<file path="config.mk">
export PLATFORM = ihp-sg13g2
export DESIGN_NAME = sram_port_arbiter
export DESIGN_NICKNAME = d
export VERILOG_FILES = /design/src/rtl/sram_port_arbiter.sv
export SDC_FILE = /design/constraint.sdc
export NUM_CORES = 1
export LEC_CHECK = 0
export BUFFER_PORTS_ARGS = -buffer_cell sg13g2_buf_2
export CAP_MARGIN = 20
export CORE_ASPECT_RATIO = 2
export CORE_UTILIZATION = 40
export DETAILED_ROUTE_END_ITERATION = 7
export GPL_ROUTABILITY_DRIVEN = 0
export PLACE_DENSITY = 0.74
export SLEW_MARGIN = 20
export SYNTH_ARGS = -nofsm -noshare
export SYNTH_HDL_FRONTEND = slang
export SYNTH_SLANG_ARGS = --single-unit
</file>
<file path="constraint.sdc">
create_clock -name clk_sys -period 2.7 [get_ports clk_sys]
set_input_delay 0.27 -clock clk_sys [delete_from_list [all_inputs] [get_ports clk_sys]]
set_output_delay 0.27 -clock clk_sys [all_outputs]
set_load 0.05 [all_outputs]
</file>
<file path="src/rtl/sram_port_arbiter.sv">
// Two-port arbiter and fixed-length cycle sequencer for an async 8-bit SRAM.
// Port A has priority; port B is forced through after B_STARVE_MAX A grants.
module sram_port_arbiter #(
  parameter int ADDR_W        = 21,
  parameter int ACCESS_CYCLES = 2,
  parameter int B_STARVE_MAX  = 8
) (
  input  logic              clk_sys,
  input  logic              reset_n,
  input  logic              a_req,
  input  logic              a_we,
  input  logic [ADDR_W-1:0] a_addr,
  input  logic [7:0]        a_wdata,
  output logic              a_ack,
  output logic [7:0]        a_rdata,
  input  logic              b_req,
  input  logic              b_we,
  input  logic [ADDR_W-1:0] b_addr,
  input  logic [7:0]        b_wdata,
  output logic              b_ack,
  output logic [7:0]        b_rdata,
  output logic [ADDR_W-1:0] sram_a,
  output logic [7:0]        sram_dq_o,
  output logic              sram_dq_oe,
  input  logic [7:0]        sram_dq_i,
  output logic              sram_nce,
  output logic              sram_noe,
  output logic              sram_nwe
);

  localparam int SW = $clog2(B_STARVE_MAX + 1);

  typedef enum logic [1:0] {
    IDLE,
    SETUP,
    STROBE,
    HOLD
  } state_t;

  state_t        state;
  logic          sel_b;
  logic          we_q;
  logic [3:0]    cnt;
  logic [SW-1:0] starve_cnt;
  logic          starved;
  logic          pick_b;
  logic          any_req;

  assign starved = (starve_cnt == SW'(B_STARVE_MAX));
  assign pick_b  = b_req & (~a_req | starved);
  assign any_req = a_req | b_req;

  always_ff @(posedge clk_sys) begin
    if (!reset_n) begin
      state      <= IDLE;
      sel_b      <= 1'b0;
      we_q       <= 1'b0;
      cnt        <= '0;
      starve_cnt <= '0;
      sram_a     <= '0;
      sram_dq_o  <= '0;
      sram_dq_oe <= 1'b0;
      sram_nce   <= 1'b1;
      sram_noe   <= 1'b1;
      sram_nwe   <= 1'b1;
      a_ack      <= 1'b0;
      b_ack      <= 1'b0;
      a_rdata    <= '0;
      b_rdata    <= '0;
    end else begin
      unique case (state)
        IDLE: begin
          // B losing a grant to A is the only way the count grows
          if (!b_req || pick_b)
            starve_cnt <= '0;
          else if (!starved)
            starve_cnt <= starve_cnt + SW'(1);
          if (any_req) begin
            state      <= SETUP;
            sel_b      <= pick_b;
            we_q       <= pick_b ? b_we : a_we;
            sram_a     <= pick_b ? b_addr : a_addr;
            sram_dq_o  <= pick_b ? b_wdata : a_wdata;
            sram_dq_oe <= pick_b ? b_we : a_we;
            sram_nce   <= 1'b0;
          end
        end
        SETUP: begin
          state    <= STROBE;
          cnt      <= 4'(ACCESS_CYCLES - 1);
          sram_noe <= we_q;
          sram_nwe <= ~we_q;
        end
        STROBE: begin
          if (cnt == 4'd0) begin
            state    <= HOLD;
            sram_noe <= 1'b1;
            sram_nwe <= 1'b1;
            sram_nce <= 1'b1;
            a_ack    <= ~sel_b;
            b_ack    <= sel_b;
            if (!we_q && sel_b)
              b_rdata <= sram_dq_i;
            if (!we_q && !sel_b)
              a_rdata <= sram_dq_i;
          end else begin
            cnt <= cnt - 4'd1;
          end
        end
        HOLD: begin
          // DQ stays driven through HOLD for write hold time
          state      <= IDLE;
          a_ack      <= 1'b0;
          b_ack      <= 1'b0;
          sram_dq_oe <= 1'b0;
        end
        default: state <= IDLE;
      endcase
    end
  end

endmodule

</file>
==> results of run 1 <==
==> logic make-up after synthesis <==
kind of cell           Yosys count  synth area share
other                            1           0.00129
and+or+nand+nor                 81             0.128
buffers and inverters           88             0.101
muxes                            8            0.0258
AOI/OAI and AO/OA               99             0.195
DFF                             63             0.549
==> critical path: cells and delay by family, from the launching register on <==
| kind | cells | cell delay, ns |
|---|---|---|
| buffers and inverters | 3 | 0.59 |
| AO/OA/AOI/OAI | 3 | 0.47 |
| flip-flops | 1 | 0.22 |
| AND/OR/NAND/NOR | 1 | 0.18 |
==> report_power, final <==
| part | total, mW | switching (mW) | internal (mW) |
|---|---|---|---|
| clock network | 1.21 | 0.327 | 0.885 |
| registers | 1.42 | 0.0388 | 1.38 |
| logic | 0.424 | 0.290 | 0.134 |
| total | 3.05 | 0.656 | 2.40 |
==> cells in the mapped netlist (all sizes together), types with 3 or more instances <==
library cell  count
a21o              3
a21oi            16
a221oi           33
a22oi             3
and2             11
buf              23
dfrbpq           63
inv              65
mux2              8
nand2            18
nand2b            7
nand3            15
nor2              9
nor2b             7
nor3              3
nor4              3
o21ai            44
==> how the worst min path moves through the flow <==
stage,startpoint,to,cells past startpoint
floorplan,cnt[3],cnt[3],2
detailed placement,a_rdata[4],a_rdata[4],2
finish,a_addr[10],sram_a[10],3
CTS,a_addr[10],sram_a[10],3
global route,sram_dq_i[7],a_rdata[7],3
global placement,a_rdata[4],a_rdata[4],2
==> routing by layer <==
layer   vias to the layer above  GRT usage  part of all wire
Metal3                       83      0.104              0.39
Metal5                        -          0           0.00031
Metal2                     1218      0.210              0.57
Metal1                     1565          -                 -
Metal4                        2    0.00152             0.038
==> sequential cells by signal, indices dropped and copies added, names as in the netlist <==
| name | count |
|---|---|
| sram_a | 21 |
| a_rdata | 8 |
| b_rdata | 8 |
| sram_dq_o | 8 |
| cnt | 4 |
| starve_cnt | 4 |
| state | 2 |
| a_ack | 1 |
| b_ack | 1 |
| sel_b | 1 |
| sram_dq_oe | 1 |
| sram_nce | 1 |
| sram_noe | 1 |
| sram_nwe | 1 |
| we_q | 1 |
==> area by class of cell <==
type / instances / area (sq um)
inverter: 65 / 354
multi-input combinational: 188 / 1960
tie: 63 / 457
clock inverter: 1 / 5.44
sequential: 63 / 3090
clock buffer: 17 / 749
fill: 741 / 5650
timing repair buffer: 150 / 1310
==> stage by stage <==
stage	hold slack [ns]	instances	setup WS, ns	utilization	instance area, sq um
after floorplan	0.278	402	1.58	-	6070
after global placement	0.275	529	1.19	0.528	7170
after detailed placement	0.279	529	1.11	0.528	7170
after CTS	0.137	547	1.11	0.584	7920
after global routing	0.118	547	0.966	0.584	7920
final	0.150	547	1.10	0.584	7920
==> placed cells by master, fill, tap and decap left out <==
cell type / count
nor2b_1: 7
nor2_1: 9
nand3b_1: 2
nor3_1: 3
dfrbpq_1: 63
buf_8: 1
buf_1: 28
buf_2: 122
mux2_1: 8
nor4_2: 1
nand2_1: 18
nand3_1: 15
a22oi_1: 3
and2_1: 11
o21ai_1: 44
a21oi_1: 16
nand4_1: 2
and3_1: 1
a21o_1: 3
tiehi: 63
a221oi_1: 33
inv_1: 66
nand2b_1: 7
or3_2: 1
or2_1: 2
nor4_1: 2
buf_16: 16
==> results.json, run 1 <==
{
  "clock-sinks": 63,
  "synth_cell_types": 27,
  "grt_max_degree": 17,
  "cts_tree": "built",
  "fanout_violations": 1,
  "pin_count": 123,
  "regToRegEndpoint": "sram_a[9]",
  "dr_total_vias": 2868,
  "critical_path.max_stage_delay_ns": 0.26,
  "grt_pass1_vias": 2911,
  "crit_end": "sram_a[9]",
  "rsz0062_at_grt": "no",
  "path_cells": "buf_1, or2_1, a21oi_1, buf_1, buf_1, o21ai_1, a221oi_1",
  "cts-root-buf": "buf_8",
  "outcome": "finished with violations",
  "relSlewSlack": 0.736,
  "worstSkewPairLatency_ns": 0.29,
  "wl_metal4_um": 494,
  "cp_slowest_cell": "a21oi_1",
  "wl_metal2_um": 7330,
  "cp.arrival_ns": 1.75,
  "worst_slew_pin_slew_ns": 0.662,
  "crit_path_max_fanout": 8,
  "powerDensity_mw_per_mm2": 386,
  "syn-cell-area_sq_mm": 0.00562,
  "synth_top_cell_by_area": "dfrbpq_1",
  "drtIter0Drc": 172,
  "num_tap_cells": 0,
  "synth_ff_type": "dfrbpq_1",
  "wl_metal3_um": 5010,
  "grt_use_total": 0.0760,
  "routedWlPerCell_um": 23.5,
  "core_area_sq_mm": 0.0136,
  "finalClockSkew_ns": 0.00720,
  "routed_via_density": 5.24,
  "fp.dieArea_sq_mm": 0.0241,
  "cts_max_level": 4,
  "antenna_found_initial": 0,
  "io_buffers": 122,
  "drv_slew": 0,
  "r2r_setup_slack_ns": 1.10,
  "tns_ns": 0,
  "cts_buffers": 17,
  "rr_startpoint": "state[1]",
  "drc_errors": 0,
  "fin_crit_ns": 1.60,
  "diodes": 0,
  "ys_seq_area_frac": 0.549,
  "final_nets": 620,
  "finalPower_mw": 3.05,
  "max_freq_mhz": 625,
  "hold_viol": 0,
  "synth_top_area_share": 0.549,
  "critPathLaunch": "state[1]",
  "cp.required_ns": 2.85,
  "hold_path_class": "in2reg",
  "cts.clk_slew.worst_paths_ns": 0.03,
  "postRouteAntennaNets": 0,
  "initial_core_util": 0.414,
  "grt_overflow": 0,
  "row_count": 43,
  "critPathLaunchType": "flip-flop",
  "drive_above_1_share": 0.258,
  "failed_checks": "fanout limit",
  "end_kind": "flip-flop",
  "ir_drop_uv": 4370,
  "r2r_cells": 7,
  "worstSetupPathType": "reg2reg",
  "place_hpwl_um": 10700,
  "fin_crit_sh": 0.593,
  "synth-warning-count": 1,
  "routed_wl_um": 12800,
  "post-cts-setup-buffers": 0,
  "die_w_um": 119,
  "dr.pass1.iters": 4,
  "worst_path_most_repeated_cell": "buf_1",
  "synth_seq_cells": 63,
  "maxCapViolCount": 0,
  "syn2layout_area_growth_pct": 41.0,
  "synth.area.top_cells": "dfrbpq_1, a221oi_1, o21ai_1, inv_1, a21oi_1",
  "syn_avg_cell_area_sq_um": 16.5,
  "p_leak_nw": 405,
  "die_h_um": 203,
  "hold_buffers": 0,
  "setup_viol": 0,
  "grt_pass1_wl_um": 19600,
  "cts_resized": 0,
  "netlist_instances": 340,
  "cts_buffer_depth": 2
}
Power figures use the tool's default switching activity.
==> run 2: changes to the inputs <==
clock period = 1.62 ns   (was 2.7 ns; I/O delays follow)
==> run 2 against run 1 <==
The run still ends with fanout limit unresolved. Total power rose by 67%. Sequential share of layout area fell by 0.17 points. Clock skew fell by 0.0039 ns. Non-clock buffer count rose by 4. First-iteration DRC count rose by 1.2%. Die area did not move. Sequential power rose by 66%. Critical endpoint is now sram_a[6]. Largest cell class unchanged.
==> results.json, run 2 (synthesis gave the netlist of run 1 again) <==
{
  "outcome": "finished with violations",
  "failed_checks": "fanout limit",
  "final_nets": 624,
  "worstSkewPairLatency_ns": 0.29,
  "num_tap_cells": 0,
  "fanout_violations": 1,
  "row_count": 43,
  "place_hpwl_um": 11000,
  "cts-root-buf": "buf_8",
  "drv_slew": 0,
  "dp.cells": 533,
  "grt_max_degree": 17,
  "die_w_um": 119,
  "drtIter0Drc": 174,
  "clock-sinks": 63,
  "cts_buffers": 17,
  "max_freq_mhz": 754,
  "cts_buffer_depth": 2,
  "setup_viol": 0,
  "syn2layout_area_growth_pct": 41.6,
  "routed_wl_um": 13300,
  "diodes": 0,
  "post-cts-setup-buffers": 0,
  "hold_viol": 0,
  "dr_total_vias": 2969,
  "hold_buffers": 0,
  "die_h_um": 203,
  "core_area_sq_mm": 0.0136,
  "grt_overflow": 0,
  "wl_metal2_um": 7840,
  "wl_metal3_um": 5100,
  "powerDensity_mw_per_mm2": 641,
  "grt_pass1_wl_um": 20000,
  "final_cell_mix": "buf_2, inv_1, dfrbpq_1, tiehi, o21ai_1",
  "fp.dieArea_sq_mm": 0.0241,
  "grt_pass1_vias": 2957,
  "finalClockSkew_ns": 0.00331,
  "cts_tree": "built",
  "p_leak_nw": 399,
  "end_kind": "flip-flop",
  "drive_above_1_share": 0.261,
  "cts.clk_slew.worst_paths_ns": 0.03,
  "initial_core_util": 0.414,
  "critPathLaunchType": "flip-flop",
  "tns_ns": 0,
  "worst_slew_pin_slew_ns": 0.328,
  "antenna_found_initial": 0,
  "drc_errors": 0,
  "fillers": 755,
  "pin_count": 123,
  "io_buffers": 122,
  "cp.arrival_ns": 1.48,
  "cts_resized": 0,
  "routed_via_density": 5.39,
  "regMostFlops": "sram_a",
  "maxCapViolCount": 0,
  "hold_path_class": "in2reg",
  "dr.pass1.iters": 5,
  "largest_reg_flops": 21,
  "relSlewSlack": 0.869,
  "mostFrequentLayoutCell": "buf_2",
  "fin_cells": 551,
  "wl_metal4_um": 370,
  "grt_use_total": 0.0773,
  "cts_max_level": 4,
  "fin_crit_ns": 1.33,
  "postRouteAntennaNets": 0,
  "worstSetupPathType": "reg2reg",
  "fin_crit_sh": 0.819,
  "rsz0062_at_grt": "no",
  "ir_drop_uv": 7880,
  "routedWlPerCell_um": 24.2,
  "r2r_cells": 5,
  "whs_path_depth": 3,
  "crit_path_max_fanout": 8,
  "cp.required_ns": 1.77
}
==> run 2: cell count changes in the layout (fill, tap and decap cells not counted), sizes merged <==
cell  change
buf       +4
==> run 2: worst max-delay path: stages (launching register included) <==
cell      delay [ns]
dfrbpq_1        0.21
nor2_1          0.22
nand2_1         0.12
nor2b_1         0.27
buf_1           0.24
a221oi_1        0.13
==> run 2: final timing paths <==
| path | start | endpoint | slack (ns) |
|---|---|---|---|
| hold reg to reg | a_rdata[2] | a_rdata[2] | 0.29 |
| setup reg to reg | state[0] | sram_a[6] | 0.29 |
| setup / recovery | state[0] | sram_a[6] | 0.29 |
| hold / removal | b_wdata[6] | sram_dq_o[6] | 0.05 |
==> run 2: metal layers <==
layer | share of wire | vias to the layer above | track usage
Metal1 | - | 1578 | -
Metal5 | 0 | - | 0
Metal3 | 0.38 | 90 | 0.103
Metal2 | 0.59 | 1301 | 0.219
Metal4 | 0.028 | 0 | 0
==> run 2: area by class of cell <==
cell class	instances	area (sq um)	share of cell area
Clock buffer	17	749	0.0942
Clock inverter	1	5.44	0.000684
Inverter	65	354	0.0445
Multi-Input combinational cell	188	1960	0.246
Sequential cell	63	3090	0.388
Tie cell	63	457	0.0575
Timing Repair Buffer	154	1340	0.169
==> run 2: per-stage QoR <==
| step | hold WS (ns) | area (sq um) | total power, mW | util | worst slack [ns] |
|---|---|---|---|---|---|
| detailed placement | 0.282 | 7200 | 3.10 | 0.531 | 0.285 |
| floorplan | 0.267 | 6070 | 2.84 | - | 0.498 |
| global route | 0.0264 | 7960 | 5.26 | 0.586 | 0.146 |
| finish | 0.0469 | 7960 | 5.10 | 0.586 | 0.294 |
| global placement | 0.280 | 7200 | 3.08 | 0.531 | 0.313 |
| CTS | 0.0304 | 7960 | 5.14 | 0.586 | 0.285 |
==> run 2: report_power, final <==
group / internal [mW] / switching [mW]
clock network: 1.48 / 0.543
logic: 0.228 / 0.492
registers: 2.30 / 0.0639
==> run 3: changes to the inputs <==
ABC_AREA = 1   (was default)
PLACE_DENSITY = 0.73   (was 0.74)
clock period = 1.4 ns   (was 1.62 ns; I/O delays follow)
==> run 3 against run 2 <==
Cell area is 2.6% higher. Critical path type unchanged. First-iteration DRC count shrank 11%. Highest routed layer unchanged. Synthesized area is 3.5% higher. The flow still finishes with violations (fanout limit). Flip-flop and latch count stayed put. Synthesized cell count increased by 20%. Final cell count increased by 13%.
==> results.json, run 3 <==
{
  "outcome": "finished with violations",
  "failed_checks": "fanout limit",
  "cp_slowest_cell": "buf_1",
  "drc_errors": 0,
  "cts-root-buf": "buf_8",
  "grt_pass1_wl_um": 20500,
  "synth_top_cell_by_area": "dfrbpq_1",
  "worst_slew_pin_slew_ns": 0.231,
  "hold_buffers": 0,
  "drtIter0Drc": 155,
  "setup_viol": 0,
  "whs_path_depth": 3,
  "pin_count": 123,
  "routed_wl_um": 13300,
  "p_sw_frac": 0.220,
  "routedWlPerCell_um": 21.4,
  "wl_metal3_um": 5180,
  "synth_ff_type": "dfrbpq_1",
  "drive_above_1_share": 0.245,
  "seq_power_share": 0.460,
  "grt_pass1_vias": 3101,
  "p_leak_nw": 424,
  "fin_ws_ns": 0.139,
  "antenna_found_initial": 0,
  "hold_viol": 0,
  "min-delay-start": "b_wdata[0]",
  "critPathLaunchType": "flip-flop",
  "synth_cell_types": 20,
  "rr_startpoint": "state[1]",
  "ir_drop_uv": 19900,
  "cp.required_ns": 1.56,
  "fin_util": 0.578,
  "rsz0062_at_grt": "no",
  "maxCapViolCount": 0,
  "ys_seq_area_frac": 0.530,
  "p_comb_frac": 0.150,
  "fp.dieArea_sq_mm": 0.0247,
  "grt_overflow": 0,
  "num_tap_cells": 0,
  "critPathLaunch": "state[1]",
  "relSlewSlack": 0.908,
  "fanout_violations": 1,
  "clkPwrFrac": 0.390,
  "cts_tree": "built",
  "initial_core_util": 0.412,
  "largest_reg_flops": 21,
  "dpl_worst_slack_ns": 0.0964,
  "fin_crit_sh": 0.901,
  "max_freq_mhz": 793,
  "hold_path_class": "in2reg",
  "drv_slew": 0,
  "cp.arrival_ns": 1.42,
  "crit_path_max_fanout": 8,
  "path_cells": "nor2_1, o21ai_1, inv_1, buf_1, o21ai_1, a21oi_1",
  "tns_ns": 0,
  "dr_total_vias": 3069,
  "hold_end": "sram_dq_o[0]",
  "place_hpwl_um": 11000,
  "syn_avg_cell_area_sq_um": 14.3,
  "die_w_um": 120,
  "synth_commonest_cells": "nand2_1, dfrbpq_1, inv_1, a21oi_1, nor2_1",
  "synth.most_common_cell": "nand2_1",
  "wl_metal4_um": 286,
  "powerDensity_mw_per_mm2": 733,
  "r2r_cells": 6,
  "mostFrequentLayoutCell": "buf_2",
  "cts_buffers": 17,
  "critical_path.max_stage_delay_ns": 0.23,
  "diodes": 0,
  "finalClockSkew_ns": 0.00574,
  "fin_crit_ns": 1.26,
  "routed_via_density": 4.94,
  "io_buffers": 122,
  "row_count": 44,
  "grt_use_total": 0.0764,
  "p_int_mw": 4.67,
  "worst_path_most_repeated_cell": "o21ai_1",
  "postRouteAntennaNets": 0,
  "syn2layout_area_growth_pct": 40.3,
  "syn-cell-area_sq_mm": 0.00582,
  "synth_seq_cells": 63,
  "final_cell_mix": "buf_2, nand2_1, dfrbpq_1, tiehi, inv_1",
  "synth.area.top_cells": "dfrbpq_1, nand2_1, a21oi_1, nor2_1, nand3_1",
  "r2r_setup_slack_ns": 0.14,
  "final_nets": 694,
  "dr.pass1.iters": 4,
  "grt_max_degree": 17,
  "worstSkewPairLatency_ns": 0.29,
  "synth-warning-count": 1,
  "p_sw_mw": 1.32,
  "end_kind": "flip-flop",
  "regMostFlops": "sram_a",
  "cts_max_level": 4,
  "clock-sinks": 63,
  "core_area_sq_mm": 0.0141,
  "wl_metal2_um": 7800,
  "die_h_um": 206,
  "synth_top_area_share": 0.530,
  "worstSetupPathType": "reg2reg",
  "netlist_instances": 408,
  "cts_buffer_depth": 2,
  "cts.clk_slew.worst_paths_ns": 0.03,
  "regToRegEndpoint": "sram_a[1]"
}
==> run 3: power groups by stage <==
| stage | Clock [mW] | Sequential [mW] | Combinational [mW] |
|---|---|---|---|
| after floorplan | 0 | 3.02 | 0.340 |
| after global placement | 0 | 2.77 | 0.882 |
| after detailed placement | 0 | 2.77 | 0.897 |
| after CTS | 2.38 | 2.76 | 0.900 |
| after global routing | 2.45 | 2.77 | 0.981 |
| final | 2.34 | 2.75 | 0.897 |
==> run 3: what timing repair did <==
item	CTS	global route
setup endpoints to repair	0	6
gates resized for setup	0	1
setup buffers	0	0
==> run 3: worst max path at each step <==
stage	slack, ns	end
after detailed placement	0.1	sram_a[20]
after CTS	0.09	sram_a[20]
after global placement	0.12	sram_a[16]
final	0.14	sram_a[1]
after global routing	0.01	sram_dq_o[4]
after floorplan	0.38	a_rdata[4]
==> run 3: cells by family after synthesis <==
logic type / share of synthesized area
simple gates: 0.258
compound gates: 0.114
xor+xnor: 0.00249
flops: 0.530
buf+inv: 0.0945
other cells: 0.00125
==> run 3: metal layers <==
layer   up-vias  part of all wire  track usage
Metal1     1703                 -            -
Metal2     1317              0.59        0.209
Metal3       49              0.39        0.106
Metal4        0             0.022      0.00111
Metal5        -                 0            0
==> run 3: worst max-delay path: cells and delay by family (launching register included) <==
| kind | cells | cell delay (ns) |
|---|---|---|
| buffers and inverters | 2 | 0.43 |
| flip-flops | 1 | 0.20 |
| AND/OR/NAND/NOR | 1 | 0.21 |
| AO/OA/AOI/OAI | 3 | 0.30 |
==> run 3: layout make-up <==
class / instances / area, sq um
Clock buffer: 17 / 749
Inverter: 57 / 312
Tie cell: 63 / 457
Timing Repair Buffer: 156 / 1380
Fill cell: 775 / 5970
Clock inverter: 1 / 5.44
Sequential cell: 63 / 3090
Multi-Input combinational cell: 264 / 2180
==> run 3: through the flow <==
step	instance area [sq um]	power, mW	hold slack (ns)	std cells
CTS	8160	6.03	0.0133	621
global route	8160	6.20	0.00878	621
global placement	7410	3.65	0.296	603
floorplan	6270	3.36	0.250	470
finish	8160	5.99	0.0327	621
detailed placement	7410	3.67	0.294	603
